--- src/rtl/ceyloniac_ir_pkg.sv ---
// Shared constants for the ceyloniac instruction word layout (MIPS-style).
// Bit positions are absolute indices into a 32-bit instruction word.
package ceyloniac_ir_pkg;

   localparam int OPCODE_MSB = 31;
   localparam int RS_MSB     = 25;
   localparam int RS_LSB     = 21;
   localparam int RT_MSB     = 20;
   localparam int RT_LSB     = 16;
   localparam int RD_MSB     = 15;
   localparam int RD_LSB     = 11;
   localparam int IMM_MSB    = 15;
   localparam int TARGET_MSB = 25;
   localparam int IMM_WIDTH  = 16;

endpackage

--- src/rtl/ceyloniac_instr_field_decode.sv ---
// Combinational instruction field slicer with immediate sign extension.
// Ports:
//   en           - when low every output is forced to zero
//   word         - instruction word to split
//   instr_31_26  - opcode
//   instr_25_21  - rs
//   instr_20_16  - rt
//   instr_15_11  - rd
//   instr_15_0   - immediate
//   instr_25_0   - jump target
//   imm_sext     - immediate sign-extended to RAM_DATA_WIDTH
module ceyloniac_instr_field_decode
   import ceyloniac_ir_pkg::*;
#(
   parameter int RAM_DATA_WIDTH = 32,
   parameter int OPCODE_WIDTH   = 6
) (
   input  logic                      en,
   input  logic [RAM_DATA_WIDTH-1:0] word,
   output logic [OPCODE_WIDTH-1:0]   instr_31_26,
   output logic [4:0]                instr_25_21,
   output logic [4:0]                instr_20_16,
   output logic [4:0]                instr_15_11,
   output logic [IMM_WIDTH-1:0]      instr_15_0,
   output logic [25:0]               instr_25_0,
   output logic [RAM_DATA_WIDTH-1:0] imm_sext
);

   always_comb begin
      instr_31_26 = '0;
      instr_25_21 = '0;
      instr_20_16 = '0;
      instr_15_11 = '0;
      instr_15_0  = '0;
      instr_25_0  = '0;
      imm_sext    = '0;
      if (en) begin
         instr_31_26 = word[OPCODE_MSB -: OPCODE_WIDTH];
         instr_25_21 = word[RS_MSB:RS_LSB];
         instr_20_16 = word[RT_MSB:RT_LSB];
         instr_15_11 = word[RD_MSB:RD_LSB];
         instr_15_0  = word[IMM_MSB -: IMM_WIDTH];
         instr_25_0  = word[TARGET_MSB:0];
         imm_sext    = {{(RAM_DATA_WIDTH-IMM_WIDTH){word[IMM_MSB]}},
                        word[IMM_MSB -: IMM_WIDTH]};
      end
   end

endmodule

--- src/rtl/ceyloniac_instruction_queue.sv ---
// DEPTH-entry instruction prefetch FIFO between instruction memory and the
// control unit. The head entry is presented already split into fields.
// Ports:
//   clk, reset     - rising-edge clock, synchronous active-high reset
//   flush          - drop every buffered entry at the next edge
//   in_valid/in_ready, instruction - fetch side handshake and word
//   out_valid/out_ready            - consumer side handshake on the head
//   instr_* / imm_sext             - decoded head fields, zero when empty
//   count                          - entries held, 0..DEPTH
module ceyloniac_instruction_queue
   import ceyloniac_ir_pkg::*;
#(
   parameter int RAM_DATA_WIDTH = 32,
   parameter int OPCODE_WIDTH   = 6,
   parameter int DEPTH          = 4,
   parameter int PTR_WIDTH      = $clog2(DEPTH)
) (
   input  logic                      clk,
   input  logic                      reset,
   input  logic                      flush,
   input  logic                      in_valid,
   output logic                      in_ready,
   input  logic [RAM_DATA_WIDTH-1:0] instruction,
   output logic                      out_valid,
   input  logic                      out_ready,
   output logic [OPCODE_WIDTH-1:0]   instr_31_26,
   output logic [4:0]                instr_25_21,
   output logic [4:0]                instr_20_16,
   output logic [4:0]                instr_15_11,
   output logic [IMM_WIDTH-1:0]      instr_15_0,
   output logic [25:0]               instr_25_0,
   output logic [RAM_DATA_WIDTH-1:0] imm_sext,
   output logic [PTR_WIDTH:0]        count
);

   localparam logic [PTR_WIDTH:0]   FULL_CNT = (PTR_WIDTH+1)'(DEPTH);
   localparam logic [PTR_WIDTH-1:0] PTR_ONE  = PTR_WIDTH'(1);

   logic [RAM_DATA_WIDTH-1:0] mem_q [DEPTH];
   logic [RAM_DATA_WIDTH-1:0] mem_d [DEPTH];
   logic [PTR_WIDTH-1:0]      wr_ptr_q, wr_ptr_d;
   logic [PTR_WIDTH-1:0]      rd_ptr_q, rd_ptr_d;
   logic [PTR_WIDTH:0]        count_q, count_d;
   logic                      push, pop;

   // No pass-through when full: a pop this cycle does not free a slot
   // until the next edge, which keeps in_ready free of out_ready.
   assign in_ready  = (count_q != FULL_CNT) && !flush;
   assign out_valid = (count_q != '0);
   assign count     = count_q;

   assign push = in_valid && in_ready;
   assign pop  = out_valid && out_ready && !flush;

   always_comb begin
      mem_d    = mem_q;
      wr_ptr_d = wr_ptr_q;
      rd_ptr_d = rd_ptr_q;
      count_d  = count_q;
      if (flush) begin
         wr_ptr_d = '0;
         rd_ptr_d = '0;
         count_d  = '0;
      end else begin
         if (push) begin
            mem_d[wr_ptr_q] = instruction;
            wr_ptr_d        = wr_ptr_q + PTR_ONE;
         end
         if (pop) begin
            rd_ptr_d = rd_ptr_q + PTR_ONE;
         end
         case ({push, pop})
            2'b10:   count_d = count_q + 1'b1;
            2'b01:   count_d = count_q - 1'b1;
            default: count_d = count_q;
         endcase
      end
   end

   always_ff @(posedge clk) begin
      if (reset) begin
         wr_ptr_q <= '0;
         rd_ptr_q <= '0;
         count_q  <= '0;
      end else begin
         wr_ptr_q <= wr_ptr_d;
         rd_ptr_q <= rd_ptr_d;
         count_q  <= count_d;
      end
   end

   // Storage is never cleared; emptiness is tracked by count alone.
   always_ff @(posedge clk) begin
      mem_q <= mem_d;
   end

   ceyloniac_instr_field_decode #(
      .RAM_DATA_WIDTH (RAM_DATA_WIDTH),
      .OPCODE_WIDTH   (OPCODE_WIDTH)
   ) u_head_decode (
      .en          (out_valid),
      .word        (mem_q[rd_ptr_q]),
      .instr_31_26 (instr_31_26),
      .instr_25_21 (instr_25_21),
      .instr_20_16 (instr_20_16),
      .instr_15_11 (instr_15_11),
      .instr_15_0  (instr_15_0),
      .instr_25_0  (instr_25_0),
      .imm_sext    (imm_sext)
   );

endmodule

--- config.mk ---
export PLATFORM = ihp-sg13g2
export DESIGN_NAME = ceyloniac_instruction_queue
export DESIGN_NICKNAME = d
export VERILOG_FILES = /design/src/rtl/ceyloniac_ir_pkg.sv /design/src/rtl/ceyloniac_instr_field_decode.sv /design/src/rtl/ceyloniac_instruction_queue.sv
export SDC_FILE = /design/constraint.sdc
export NUM_CORES = 1
export LEC_CHECK = 0
export ABC_AREA = 1
export BUFFER_PORTS_ARGS = -buffer_cell sg13g2_buf_1
export CORE_MARGIN = 25
export CORE_UTILIZATION = 44
export DETAILED_ROUTE_END_ITERATION = 10
export PLACE_DENSITY = 0.66
export SYNTH_ARGS = -nofsm -noshare
export SYNTH_HDL_FRONTEND = slang
export SYNTH_HIERARCHICAL = 1
export SYNTH_SLANG_ARGS = --single-unit
--- constraint.sdc ---
create_clock -name clk -period 2.2 [get_ports clk]
set_clock_uncertainty 0.1 [all_clocks]
set_input_delay 0.44 -clock clk [delete_from_list [all_inputs] [get_ports clk]]
set_output_delay 0.44 -clock clk [all_outputs]
set_load 0.05 [all_outputs]
Yosys cells after proc, flatten, opt, wreduce, memory -nomap -nowiden
Cells that the tools add are included.
{"block": "classes", "n_addsub": 4, "magnitude_cmp": 3, "n_eq_ne": 3, "n_mux": 14, "bitwise": 3, "reduce_logical": 10}
{"op": "128-bit bitwise mux", "count": 1}
{"op": "32-bit two-way mux", "count": 4}
{"op": "32-bit binary-select mux with 2-bit select", "count": 1}
{"op": "32-bit demux with 2-bit select", "count": 1}
{"op": "26-bit two-way mux", "count": 1}
{"op": "16-bit two-way mux", "count": 1}
{"op": "5-bit two-way mux", "count": 3}
{"op": "3-bit greater-or-equal comparator, second input constant", "count": 2}
{"op": "6-bit two-way mux", "count": 1}
{"op": "2-bit inverter with 3-bit output", "count": 2}
{"op": "3-bit case mux with 2 select lines", "count": 1}
{"op": "1-bit logical AND", "count": 5}
{"op": "2-bit by 1-bit adder with 2-bit output, second input constant", "count": 2}
{"op": "3-bit by 1-bit adder with 3-bit output, second input constant", "count": 1}
{"op": "3-bit by 1-bit < comparator with 1-bit output, second input constant", "count": 1}
{"op": "3-bit != test, second input constant", "count": 1}
{"op": "3-bit nonzero test", "count": 1}
{"op": "3-bit by 1-bit subtractor with 3-bit output, second input constant", "count": 1}
{"op": "2-bit by 1-bit == test with 1-bit output, second input constant", "count": 1}
{"op": "2-bit == test, second input constant", "count": 1}
{"op": "2-bit AND reduction", "count": 1}
{"op": "2-bit nonzero test", "count": 1}
{"op": "2-bit OR reduction", "count": 1}
{"op": "1-bit zero test", "count": 1}
{"op": "1-bit inverter", "count": 1}
{"block": "totals", "register_bits": 135, "inputBits": 37, "output_inout_bits": 100}

Logic depth before layout (Yosys ltp)
Gate-level depths: netlist of run 1.
{"block": "depth", "depth_word": 6, "depth_mapped": 9, "ltp_nobuf": 9}

By module
The synthesis of run 1 kept the hierarchy.
{"module": "ceyloniac_instruction_queue", "instances": 1, "cells_per_inst": 683, "area_per_inst_um2": 11471.2}
{"module": "ceyloniac_instr_field_decode", "instances": 1, "cells_per_inst": 131, "area_per_inst_um2": 1208.4}

Worst setup path before layout of run 1
OpenSTA, ideal clock, no wires.
{"block": "synth_path", "path_kind": "register to output", "from": "register count_q[0] (netlist: count[0])", "to": "output imm_sext[16]", "arrival_time_ns": 1.406, "required_ns": 1.660, "slack_ns": 0.254, "stages_incl_launch_ff": 8, "path_buffers": 3, "path_cell_list": "dfrbpq_1 > nor2_2 > nand2_1 > buf_16 > buf_16 > nand2_2 > inv_2 > buf_1"}
{"block": "synth_via", "elab_chain_len": 2}
{"item": "start: declaration", "line": "ceyloniac_instruction_queue.sv:43", "rtl": "logic [PTR_WIDTH:0] count_q, count_d;"}
{"item": "start signal: assignment", "line": "ceyloniac_instruction_queue.sv:88", "rtl": "count_q <= count_d;"}
{"item": "3-bit nonzero test", "line": "ceyloniac_instruction_queue.sv:49", "rtl": "assign out_valid = (count_q != '0);"}
{"item": "named net out_valid", "line": "ceyloniac_instruction_queue.sv:24", "rtl": "output logic out_valid,"}
{"item": "32-bit two-way mux", "line": "ceyloniac_instr_field_decode.sv:37", "rtl": "if (en) begin"}
{"item": "end: declaration", "line": "ceyloniac_instruction_queue.sv:32", "rtl": "output logic [RAM_DATA_WIDTH-1:0] imm_sext,"}
The timed path passes the listed nets, and every way through them passes these cells.

Worst setup path in the final report of run 1
{"block": "layout_path", "from": "register rd_ptr_q[0]", "to": "output instr_25_0[16]"}
{"block": "layout_via", "elab_chain_len": 5}
{"item": "start: declaration", "line": "ceyloniac_instruction_queue.sv:42", "rtl": "logic [PTR_WIDTH-1:0] rd_ptr_q, rd_ptr_d;"}
{"item": "start signal: assignment", "line": "ceyloniac_instruction_queue.sv:87", "rtl": "rd_ptr_q <= rd_ptr_d;"}
{"item": "2-bit inverter with 3-bit output (not written as such)", "line": "ceyloniac_instruction_queue.sv:102", "rtl": ".word (mem_q[rd_ptr_q]),"}
{"item": "32-bit binary-select mux with 2-bit select", "line": "ceyloniac_instruction_queue.sv:102"}
{"item": "32-bit two-way mux (not written as such) (2 in a row)", "line": "ceyloniac_instruction_queue.sv:102"}
{"item": "26-bit two-way mux", "line": "ceyloniac_instr_field_decode.sv:37"}
{"item": "end: declaration", "line": "ceyloniac_instruction_queue.sv:31", "rtl": "output logic [25:0] instr_25_0,"}
No other way between the ends. The select of a mux whose other input is x is not followed.

==> results of run 1 <==
[final timing paths]
kind          startpoint        endpoint  slack (ns)
max          rd_ptr_q[0]  instr_25_0[16]        0.11
min                reset        count[2]        0.18
max reg2reg     count[0]       mem_q[13]        0.67
min reg2reg   mem_q[101]      mem_q[101]        0.19
[layer usage]
layer   wire [um]  up-vias  track usage
Metal1          -     3123            -
Metal2      12670     2517       0.1587
Metal3      11680       56       0.1176
Metal4        354        0            0
Metal5          0        -            0
[where the power goes]
group          total, uW  switching (uW)  internal (uW)
sequential          3730            83.4           3640
clock               3060             897           2160
combinational        634             423            211
total               7420            1400           6020
[state kept, by name (all words and copies together) (netlist names)]
| signal | flops |
|---|---|
| mem_q | 128 |
| count | 3 |
| rd_ptr_q | 2 |
| wr_ptr_q | 2 |
[critical path, cell delays in order (launching register included)]
cell	delay, ns
dfrbpq_1	0.18
inv_1	0.14
buf_2	0.17
buf_1	0.13
nand2_1	0.08
a22oi_1	0.15
nand2_2	0.08
inv_2	0.03
buf_1	0.21
[timing repair]
action,in CTS,in global routing
pin swaps,0,1
endpoints found under the hold margin,0,0
endpoints found under the setup margin,42,67
resized for setup,23,37
setup buffers,0,2
[cell families (layout without fill, tap and decap cells)]
logic type             after synthesis  after routing  synth area share
AND/OR/NAND/NOR                    258            258            0.1606
AO/OA/AOI/OAI                      228            228            0.1680
buffers and inverters              190            347            0.1470
flip-flops                         135            135            0.5216
XOR/XNOR                             2              2          0.002290
other                                1            135         0.0005724
[stage by stage]
stage | TNS (ns) | worst slack (ns) | util
after CTS | 0 | 0.0005719 | 0.5622
after global placement | 0 | 0.3113 | 0.5057
after floorplan | 0 | 0.2543 | -
after global routing | -0.04498 | -0.01305 | 0.5652
after detailed placement | 0 | 0.2856 | 0.5057
final | 0 | 0.1142 | 0.5652
[cell usage in the layout (no fill, tap or decap), types with 2 or more instances in the layout]
master	n
nor2b_1	2
tiehi	135
a22oi_1	32
inv_1	50
nor2_2	2
nor3_1	4
inv_2	30
buf_2	64
nand2_1	199
buf_16	16
o21ai_1	130
dfrbpq_1	135
nor2_1	8
buf_8	56
nand3_1	4
buf_1	128
buf_4	3
nand2_2	39
a21oi_1	65
[cell type report]
| class | count | share of cell area |
|---|---|---|
| Inverter | 73 | 0.02844 |
| Clock inverter | 7 | 0.002399 |
| Tie cell | 135 | 0.06169 |
| Clock buffer | 49 | 0.09470 |
| Timing Repair Buffer | 218 | 0.1319 |
| Sequential cell | 135 | 0.4164 |
| Multi-Input combinational cell | 488 | 0.2644 |
==> results.yml, run 1 <==
route:
  wl_per_cell_um: 22.35
  viasPerCell: 5.155
  drc: 0
  route.vias.total: 5696
  drt_iter0_drc: 250
  ant_nets: 0
  dr.pass1.iters: 4
  drt_wl_total_um: 24700
power_and_ir_drop:
  power_density_nw_per_um2: 467.2
  p_leak_uw: 0.8619
  p_total_uw: 7421
  vdd_drop_max_v: 0.01276
logic_synthesis:
  ys_seq_elements: 135
  syn_area_um2: 12680
  synth_common_cells: "nand2_1, dfrbpq_1, o21ai_1"
  ys.flop_type: "dfrbpq_1"
  ys_types: 22
  synth_top_area_share: 0.5216
  syn_inst: 814
  yosysWarnings: 4
  synth_top_area_cell: "dfrbpq_1"
  synth.most_common_cell: "nand2_1"
  yosysSeqAreaShare: 0.5216
  ys_top_cells_by_area: "dfrbpq_1, nand2_1, o21ai_1"
  avgSynthCellArea_um2: 15.58
final_layout:
  fillers: 1571
  fin_cells: 1105
  diodes: 0
  post-route-cell-area_um2: 15880
  drive_gt1_frac: 0.1910
  regArea_um2: 6613
  nNetsFinal: 1137
  area_growth_pct: 25.25
  multi_input_area_um2: 4200
clock_tree:
  cts_hold_buf: 0
  htree_levels: 5
  clk_pin_slew_ns: 0.03
  cts_made_buffers: 49
  clock_tree.buffer_depth: 3
  cts-root-buf: "buf_8"
  cts_tree: "done"
  cts_sinks: 135
  worstSkewPairLatency_ns: 0.36
global_routing:
  grt_pass1_vias: 5894
  grt_overflow: 0
  antenna_found_initial: 0
  grt_usage: 0.06809
  grt_first_pass_wirelength_um: 38020
  grt_max_degree: 17
setup_path:
  crit_type: "register to output pin"
  crit_required_ns: 1.66
  critical_path.max_fanout: 8
  worstPathArrival_ns: 1.55
  startpoint_type: "register"
  critPathCaptureType: "output pin"
  r2r_cells: 8
die:
  die_area_um2: 48300
  fp.dieW_um: 219.8
  initial_core_util: 0.4513
  die_h_um: 219.8
  row_count: 44
  io_pins: 137
  tap_cells: 0
  core_area_um2: 28100
placed_design:
  place_congestion: 0.5804
  portBuffers: 136
  hpwl_um: 19050
  placed_area_um2: 14210
  dp_cells: 1047
timing:
  timing.hold.ws_ns: 0.1838
  setup_viol: 0
  hold_viol: 0
  rsz0062_at_grt: "true"
  fmax_mhz: 479.4
  worst_slew_pin_slew_ns: 0.2981
  drv_fanout: 1
  slew_headroom: 0.8811
  drv_slew: 0
  fin_crit_sh: 0.9481
  finalCriticalPeriod_ns: 2.086
job:
  cap_viol_max_count: 0
status:
  violations: "fanout limit"
  status: "finished, violations left"
min_path:
  hold_depth: 4
  min_path_type: "primary input to register"
Power figures use the tool's default switching activity.
==> run 2: changes to the inputs <==
Settings changed: ABC_CLOCK_PERIOD_IN_PS set to 2200, BUFFER_PORTS_ARGS -buffer_cell sg13g2_buf_1 to -buffer_cell sg13g2_buf_2, SLEW_MARGIN set to 20.
==> run 2 against run 1 <==
Against the previous run: register-to-register slack lost 0.08 ns; first-iteration DRC count is 1.2% lower; final cell count unchanged; largest cell class unchanged; hold slack got worse by 0.0045 ns; via count is 1.3% lower; the flow still finishes with violations (fanout limit); clock power hardly changed.
==> results.yml, run 2 (synthesized netlist as in run 1, its figures left out) <==
power_and_ir_drop:
  power_density_nw_per_um2: 472.7
  clkPwrFrac: 0.413
  seqPwrFrac: 0.504
  p_total_uw: 7394
  p_leak_uw: 0.8647
  switchingPower_uw: 1395
  vdd_drop_max_v: 0.009501
  comb_power_share: 0.083
  p_int_uw: 5998
  swShare: 0.1887
setup_path:
  crit_required_ns: 1.66
  worstPathArrival_ns: 1.52
  critical_path.max_fanout: 8
  crit_type: "register to output pin"
  r2r_cells: 11
  startpoint_type: "register"
  critPathCaptureType: "output pin"
global_routing:
  grt_usage: 0.06932
  grt_pass1_vias: 5980
  grt_first_pass_wirelength_um: 38700
  grt_max_degree: 17
  grt_overflow: 0
  antenna_found_initial: 0
clock_tree:
  worstSkewPairLatency_ns: 0.37
  cts_made_buffers: 49
  cts_tree: "done"
  clock_tree.buffer_depth: 3
  cts_sinks: 135
  htree_levels: 5
  cts-root-buf: "buf_8"
  clk_pin_slew_ns: 0.03
placed_design:
  portBuffers: 136
  placed_area_um2: 14080
  hpwl_um: 19370
  place_congestion: 0.5785
die:
  core_area_um2: 28100
  die_h_um: 219.8
  io_pins: 137
  tap_cells: 0
  die_area_um2: 48300
  row_count: 44
  initial_core_util: 0.4513
  fp.dieW_um: 219.8
timing:
  slew_headroom: 0.9007
  fmax_mhz: 485.4
  worst_slew_pin_slew_ns: 0.2491
  drv_slew: 0
  finalCriticalPeriod_ns: 2.060
  setup_viol: 0
  hold_viol: 0
  drv_fanout: 1
  rsz0062_at_grt: "false"
  fin_crit_sh: 0.9365
  finalSetupTns_ns: 0
  timing.hold.ws_ns: 0.1793
min_path:
  min_path_type: "primary input to register"
  hold_depth: 4
status:
  status: "finished, violations left"
  violations: "fanout limit"
route:
  wl_metal4_um: 173
  wl_per_cell_um: 22.52
  metal3WireLength_um: 11570
  dr.pass1.iters: 4
  top_layer: "Metal5"
  wl_metal2_um: 13090
  drt_wl_total_um: 24890
  drc: 0
  ant_nets: 0
  drt_iter0_drc: 247
  route.vias.total: 5620
  viasPerCell: 5.086
final_layout:
  drive_gt1_frac: 0.2462
  area_growth_pct: 23.35
  largest_reg_flops: 128
  largest_register: "mem_q"
  nNetsFinal: 1137
  post-route-cell-area_um2: 15640
  diodes: 0
  layout_commonest_cell: "nand2_1"
  final_cell_mix: "nand2_1, buf_2, dfrbpq_1, tiehi, o21ai_1"
job:
  cap_viol_max_count: 0
[run 2: per-layer routing]
| layer | vias up | track usage |
|---|---|---|
| Metal4 | 4 | 0 |
| Metal1 | 3120 | - |
| Metal3 | 39 | 0.1189 |
| Metal2 | 2457 | 0.1627 |
| Metal5 | - | 0 |
[run 2: per-stage QoR]
step / util / worst slack [ns] / instances
6_report: 0.5566 / 0.1398 / 1105
5_1_grt: 0.5566 / 0.005537 / 1105
4_1_cts: 0.5560 / 0.01195 / 1105
3_5_place_dp: 0.5010 / 0.4035 / 1049
3_3_place_gp: 0.5008 / 0.4336 / 1048
2_1_floorplan: - / 0.2543 / 948
[run 2: worst max-delay path, stage by stage (launching register included)]
cell and delay (ns):
dfrbpq_1 0.23, inv_2 0.09, nand2_1 0.06, a22oi_1 0.15
nand2_2 0.08, inv_2 0.06, buf_1 0.13, buf_1 0.16
buf_2 0.18
[run 2: cell type report]
type / count / area, um^2
clock buffer: 49 / 1504
clock inverter: 7 / 38.10
fill: 1614 / 12460
inverter: 73 / 453.6
multi-input combinational: 488 / 4197
sequential: 135 / 6613
tie: 135 / 979.8
timing repair buffer: 218 / 1856
[run 2: repair_timing]
action,4_1_cts,5_1_grt
gates resized for setup,1,10
setup buffers,0,0
endpoints found under the setup margin,3,51
hold buffers,0,0
[run 2: power by group through the flow]
stage	Sequential, uW	Combinational [uW]	Clock (uW)
after CTS	3730	618	3080
after detailed placement	3750	614	0
after floorplan	3730	501	0
after global placement	3750	602	0
after global routing	3740	681	3220
final	3730	613	3060
[run 2: path summary, 6_finish.rpt]
kind	startpoint	slack [ns]	to
setup / recovery	rd_ptr_q[0]	0.14	instr_15_0[15]
hold reg to reg	mem_q[84]	0.19	mem_q[84]
setup reg to reg	count[0]	0.59	count[2]
hold / removal	reset	0.18	count[2]
==> run 3: changes to the inputs <==
Settings changed: ABC_AREA 1 to not set, CAP_MARGIN set to 20, PLACE_DENSITY 0.66 to 0.67.
==> run 3 against run 2 <==
Against the previous run: the flow still finishes with violations (fanout limit); clock power is essentially flat; first-iteration DRC count shrank 42%; global-route usage shrank 0.52 points; hold slack gained 0.0069 ns; final cell count shrank 33%.
==> results.yml, run 3 <==
setup_path:
  startpoint_type: "register"
  critPathCaptureType: "output pin"
  reg2reg_to: "mem_q[34]"
  critPathMaxStageDelay_ns: 0.31
  reg2reg_from: "count[0]"
  cp_slowest_cell: "dfrbpq_1"
  cpLargestDelayFamily: "buffers and inverters"
  crit_chain: "buf_4, buf_2, mux4_1, and2_1, buf_2"
  r2r_cells: 5
  critical_path.max_fanout: 8
  crit_type: "register to output pin"
  cp.depth: 5
  worstPathArrival_ns: 1.48
  cp_num_buf_inv: 3
  crit_top_cell: "buf_2"
  crit_required_ns: 1.66
  rrSetupSlack_ns: 0.67
final_layout:
  largest_register: "mem_q"
  diodes: 0
  fillers: 1367
  drive_gt1_frac: 0.2830
  final_cell_mix: "buf_2, tiehi, dfrbpq_1"
  fin_cells: 742
  area_growth_pct: 26.74
  layout_commonest_cell: "buf_2"
  largest_reg_flops: 128
  nNetsFinal: 774
placed_design:
  portBuffers: 136
  hpwl_um: 16510
  dp_cells: 686
  place_congestion: 0.5396
route:
  ant_nets: 0
  viasPerCell: 5.319
  route.vias.total: 3947
  wl_per_cell_um: 29.30
  wl_metal2_um: 11940
  drt_wl_total_um: 21740
  drt_iter0_drc: 144
  wl_metal4_um: 103
  dr.pass1.iters: 4
  drc: 0
  metal3WireLength_um: 9698
logic_synthesis:
  ys.flop_type: "dfrbpq_1"
  syn_area_um2: 11890
  syn_inst: 471
  ys_types: 29
  yosysWarnings: 4
  synth_common_cells: "dfrbpq_1, mux2_1, buf_1"
  avgSynthCellArea_um2: 25.24
  ys_seq_elements: 135
  synth_top_area_cell: "dfrbpq_1"
  yosysSeqAreaShare: 0.5563
  synth_top_area_share: 0.5563
  synth.most_common_cell: "dfrbpq_1"
  ys_top_cells_by_area: "dfrbpq_1, mux2_1, mux4_1"
clock_tree:
  postCtsSetupRepairBufs: 0
  clock_tree.buffer_depth: 3
  cts_hold_buf: 0
  htree_levels: 5
  cts-root-buf: "buf_8"
  cts_made_buffers: 49
  clk_pin_slew_ns: 0.03
  cts_tree: "done"
  cts_sinks: 135
  worstSkewPairLatency_ns: 0.37
die:
  die_h_um: 214.4
  die_area_um2: 45950
  fp.dieW_um: 214.4
  row_count: 43
  initial_core_util: 0.4468
  io_pins: 137
  core_area_um2: 26600
  tap_cells: 0
timing:
  drv_fanout: 1
  rsz0062_at_grt: "false"
  fmax_mhz: 494.0
  setup_viol: 0
  fin_crit_sh: 0.9202
  finalCriticalPeriod_ns: 2.024
  slew_headroom: 0.8748
  worst_slew_pin_slew_ns: 0.3140
  finalSetupTns_ns: 0
  drv_slew: 0
  hold_viol: 0
min_path:
  min_from: "instruction[24]"
  min_path_type: "primary input to register"
  worstHoldEndpoint: "mem_q[88]"
  hold_depth: 2
status:
  status: "finished, violations left"
  violations: "fanout limit"
global_routing:
  grt_first_pass_wirelength_um: 32890
  grt_usage: 0.06407
  grt_pass1_vias: 4481
  grt_overflow: 0
  antenna_found_initial: 0
  grt_max_degree: 17
power_and_ir_drop:
  p_leak_uw: 0.8346
  vdd_drop_max_v: 0.006699
  p_total_uw: 7739
  power_density_nw_per_um2: 513.6
job:
  cap_viol_max_count: 0
-- run 3: changes by cell type after synthesis, sizes merged, moves of 33 or more --
cell and delta:
nand2 -236, mux2 +130, o21ai -128, inv -69, a21oi -59, and2 +33
-- run 3: report_power, final --
part	internal [uW]	switching [uW]	total, uW
clock network	2160	901	3060
logic	376	481	857
registers	3710	107	3820
total	6250	1490	7740
-- run 3: logic make-up after synthesis --
group	count (synthesis)	synth area share
muxes	162	0.3014
DFF	135	0.5563
buffers and inverters	101	0.08196
and+or+nand+nor	58	0.04701
AOI/OAI and AO/OA	11	0.009005
xor gates and xnor gates	3	0.003663
other	1	0.0006105
-- run 3: metrics by stage --
| stage | area, um^2 | worst slack, ns | hold slack, ns | utilization |
|---|---|---|---|---|
| after floorplan | 12860 | 0.1226 | 0.1985 | - |
| after global placement | 13510 | 0.3608 | 0.2077 | 0.5079 |
| after detailed placement | 13510 | 0.3205 | 0.2092 | 0.5079 |
| after CTS | 15060 | 0.02155 | 0.1558 | 0.5660 |
| after global routing | 15070 | 0.05805 | 0.1535 | 0.5663 |
| final | 15070 | 0.1755 | 0.1861 | 0.5663 |
-- run 3: layer usage --
metal | global-route usage | vias to the layer above | part of all wire
Metal1 | - | 2151 | -
Metal2 | 0.1586 | 1772 | 0.55
Metal3 | 0.1035 | 24 | 0.45
Metal4 | 0 | 0 | 0.0047
Metal5 | 0 | - | 0
-- run 3: how the worst max path moves through the flow --
stage	slack, ns	from	to
detailed placement	0.32	flush	mem_q[87]
global placement	0.36	flush	mem_q[54]
CTS	0.02	rd_ptr_q[0]	instr_15_0[11]
global route	0.06	count[2]	instr_25_0[0]
finish	0.18	rd_ptr_q[1]	imm_sext[2]
floorplan	0.12	count[2]	instr_15_0[11]
-- run 3: final cells by class --
class                      instances  area [um^2]  area share
timing repair buffer             178         1613      0.1071
clock inverter                     7        38.10    0.002529
sequential                       135         6615      0.4391
inverter                           4        21.77    0.001445
clock buffer                      49         1504     0.09983
tie                              135        979.8     0.06503
multi-input combinational        234         4295      0.2850
-- run 3: what timing repair did --
item                       in CTS  in global routing
setup endpoints to repair       5                 17
resized for setup               1                  3
pin swaps                       0                  0
gates cloned                    0                  0
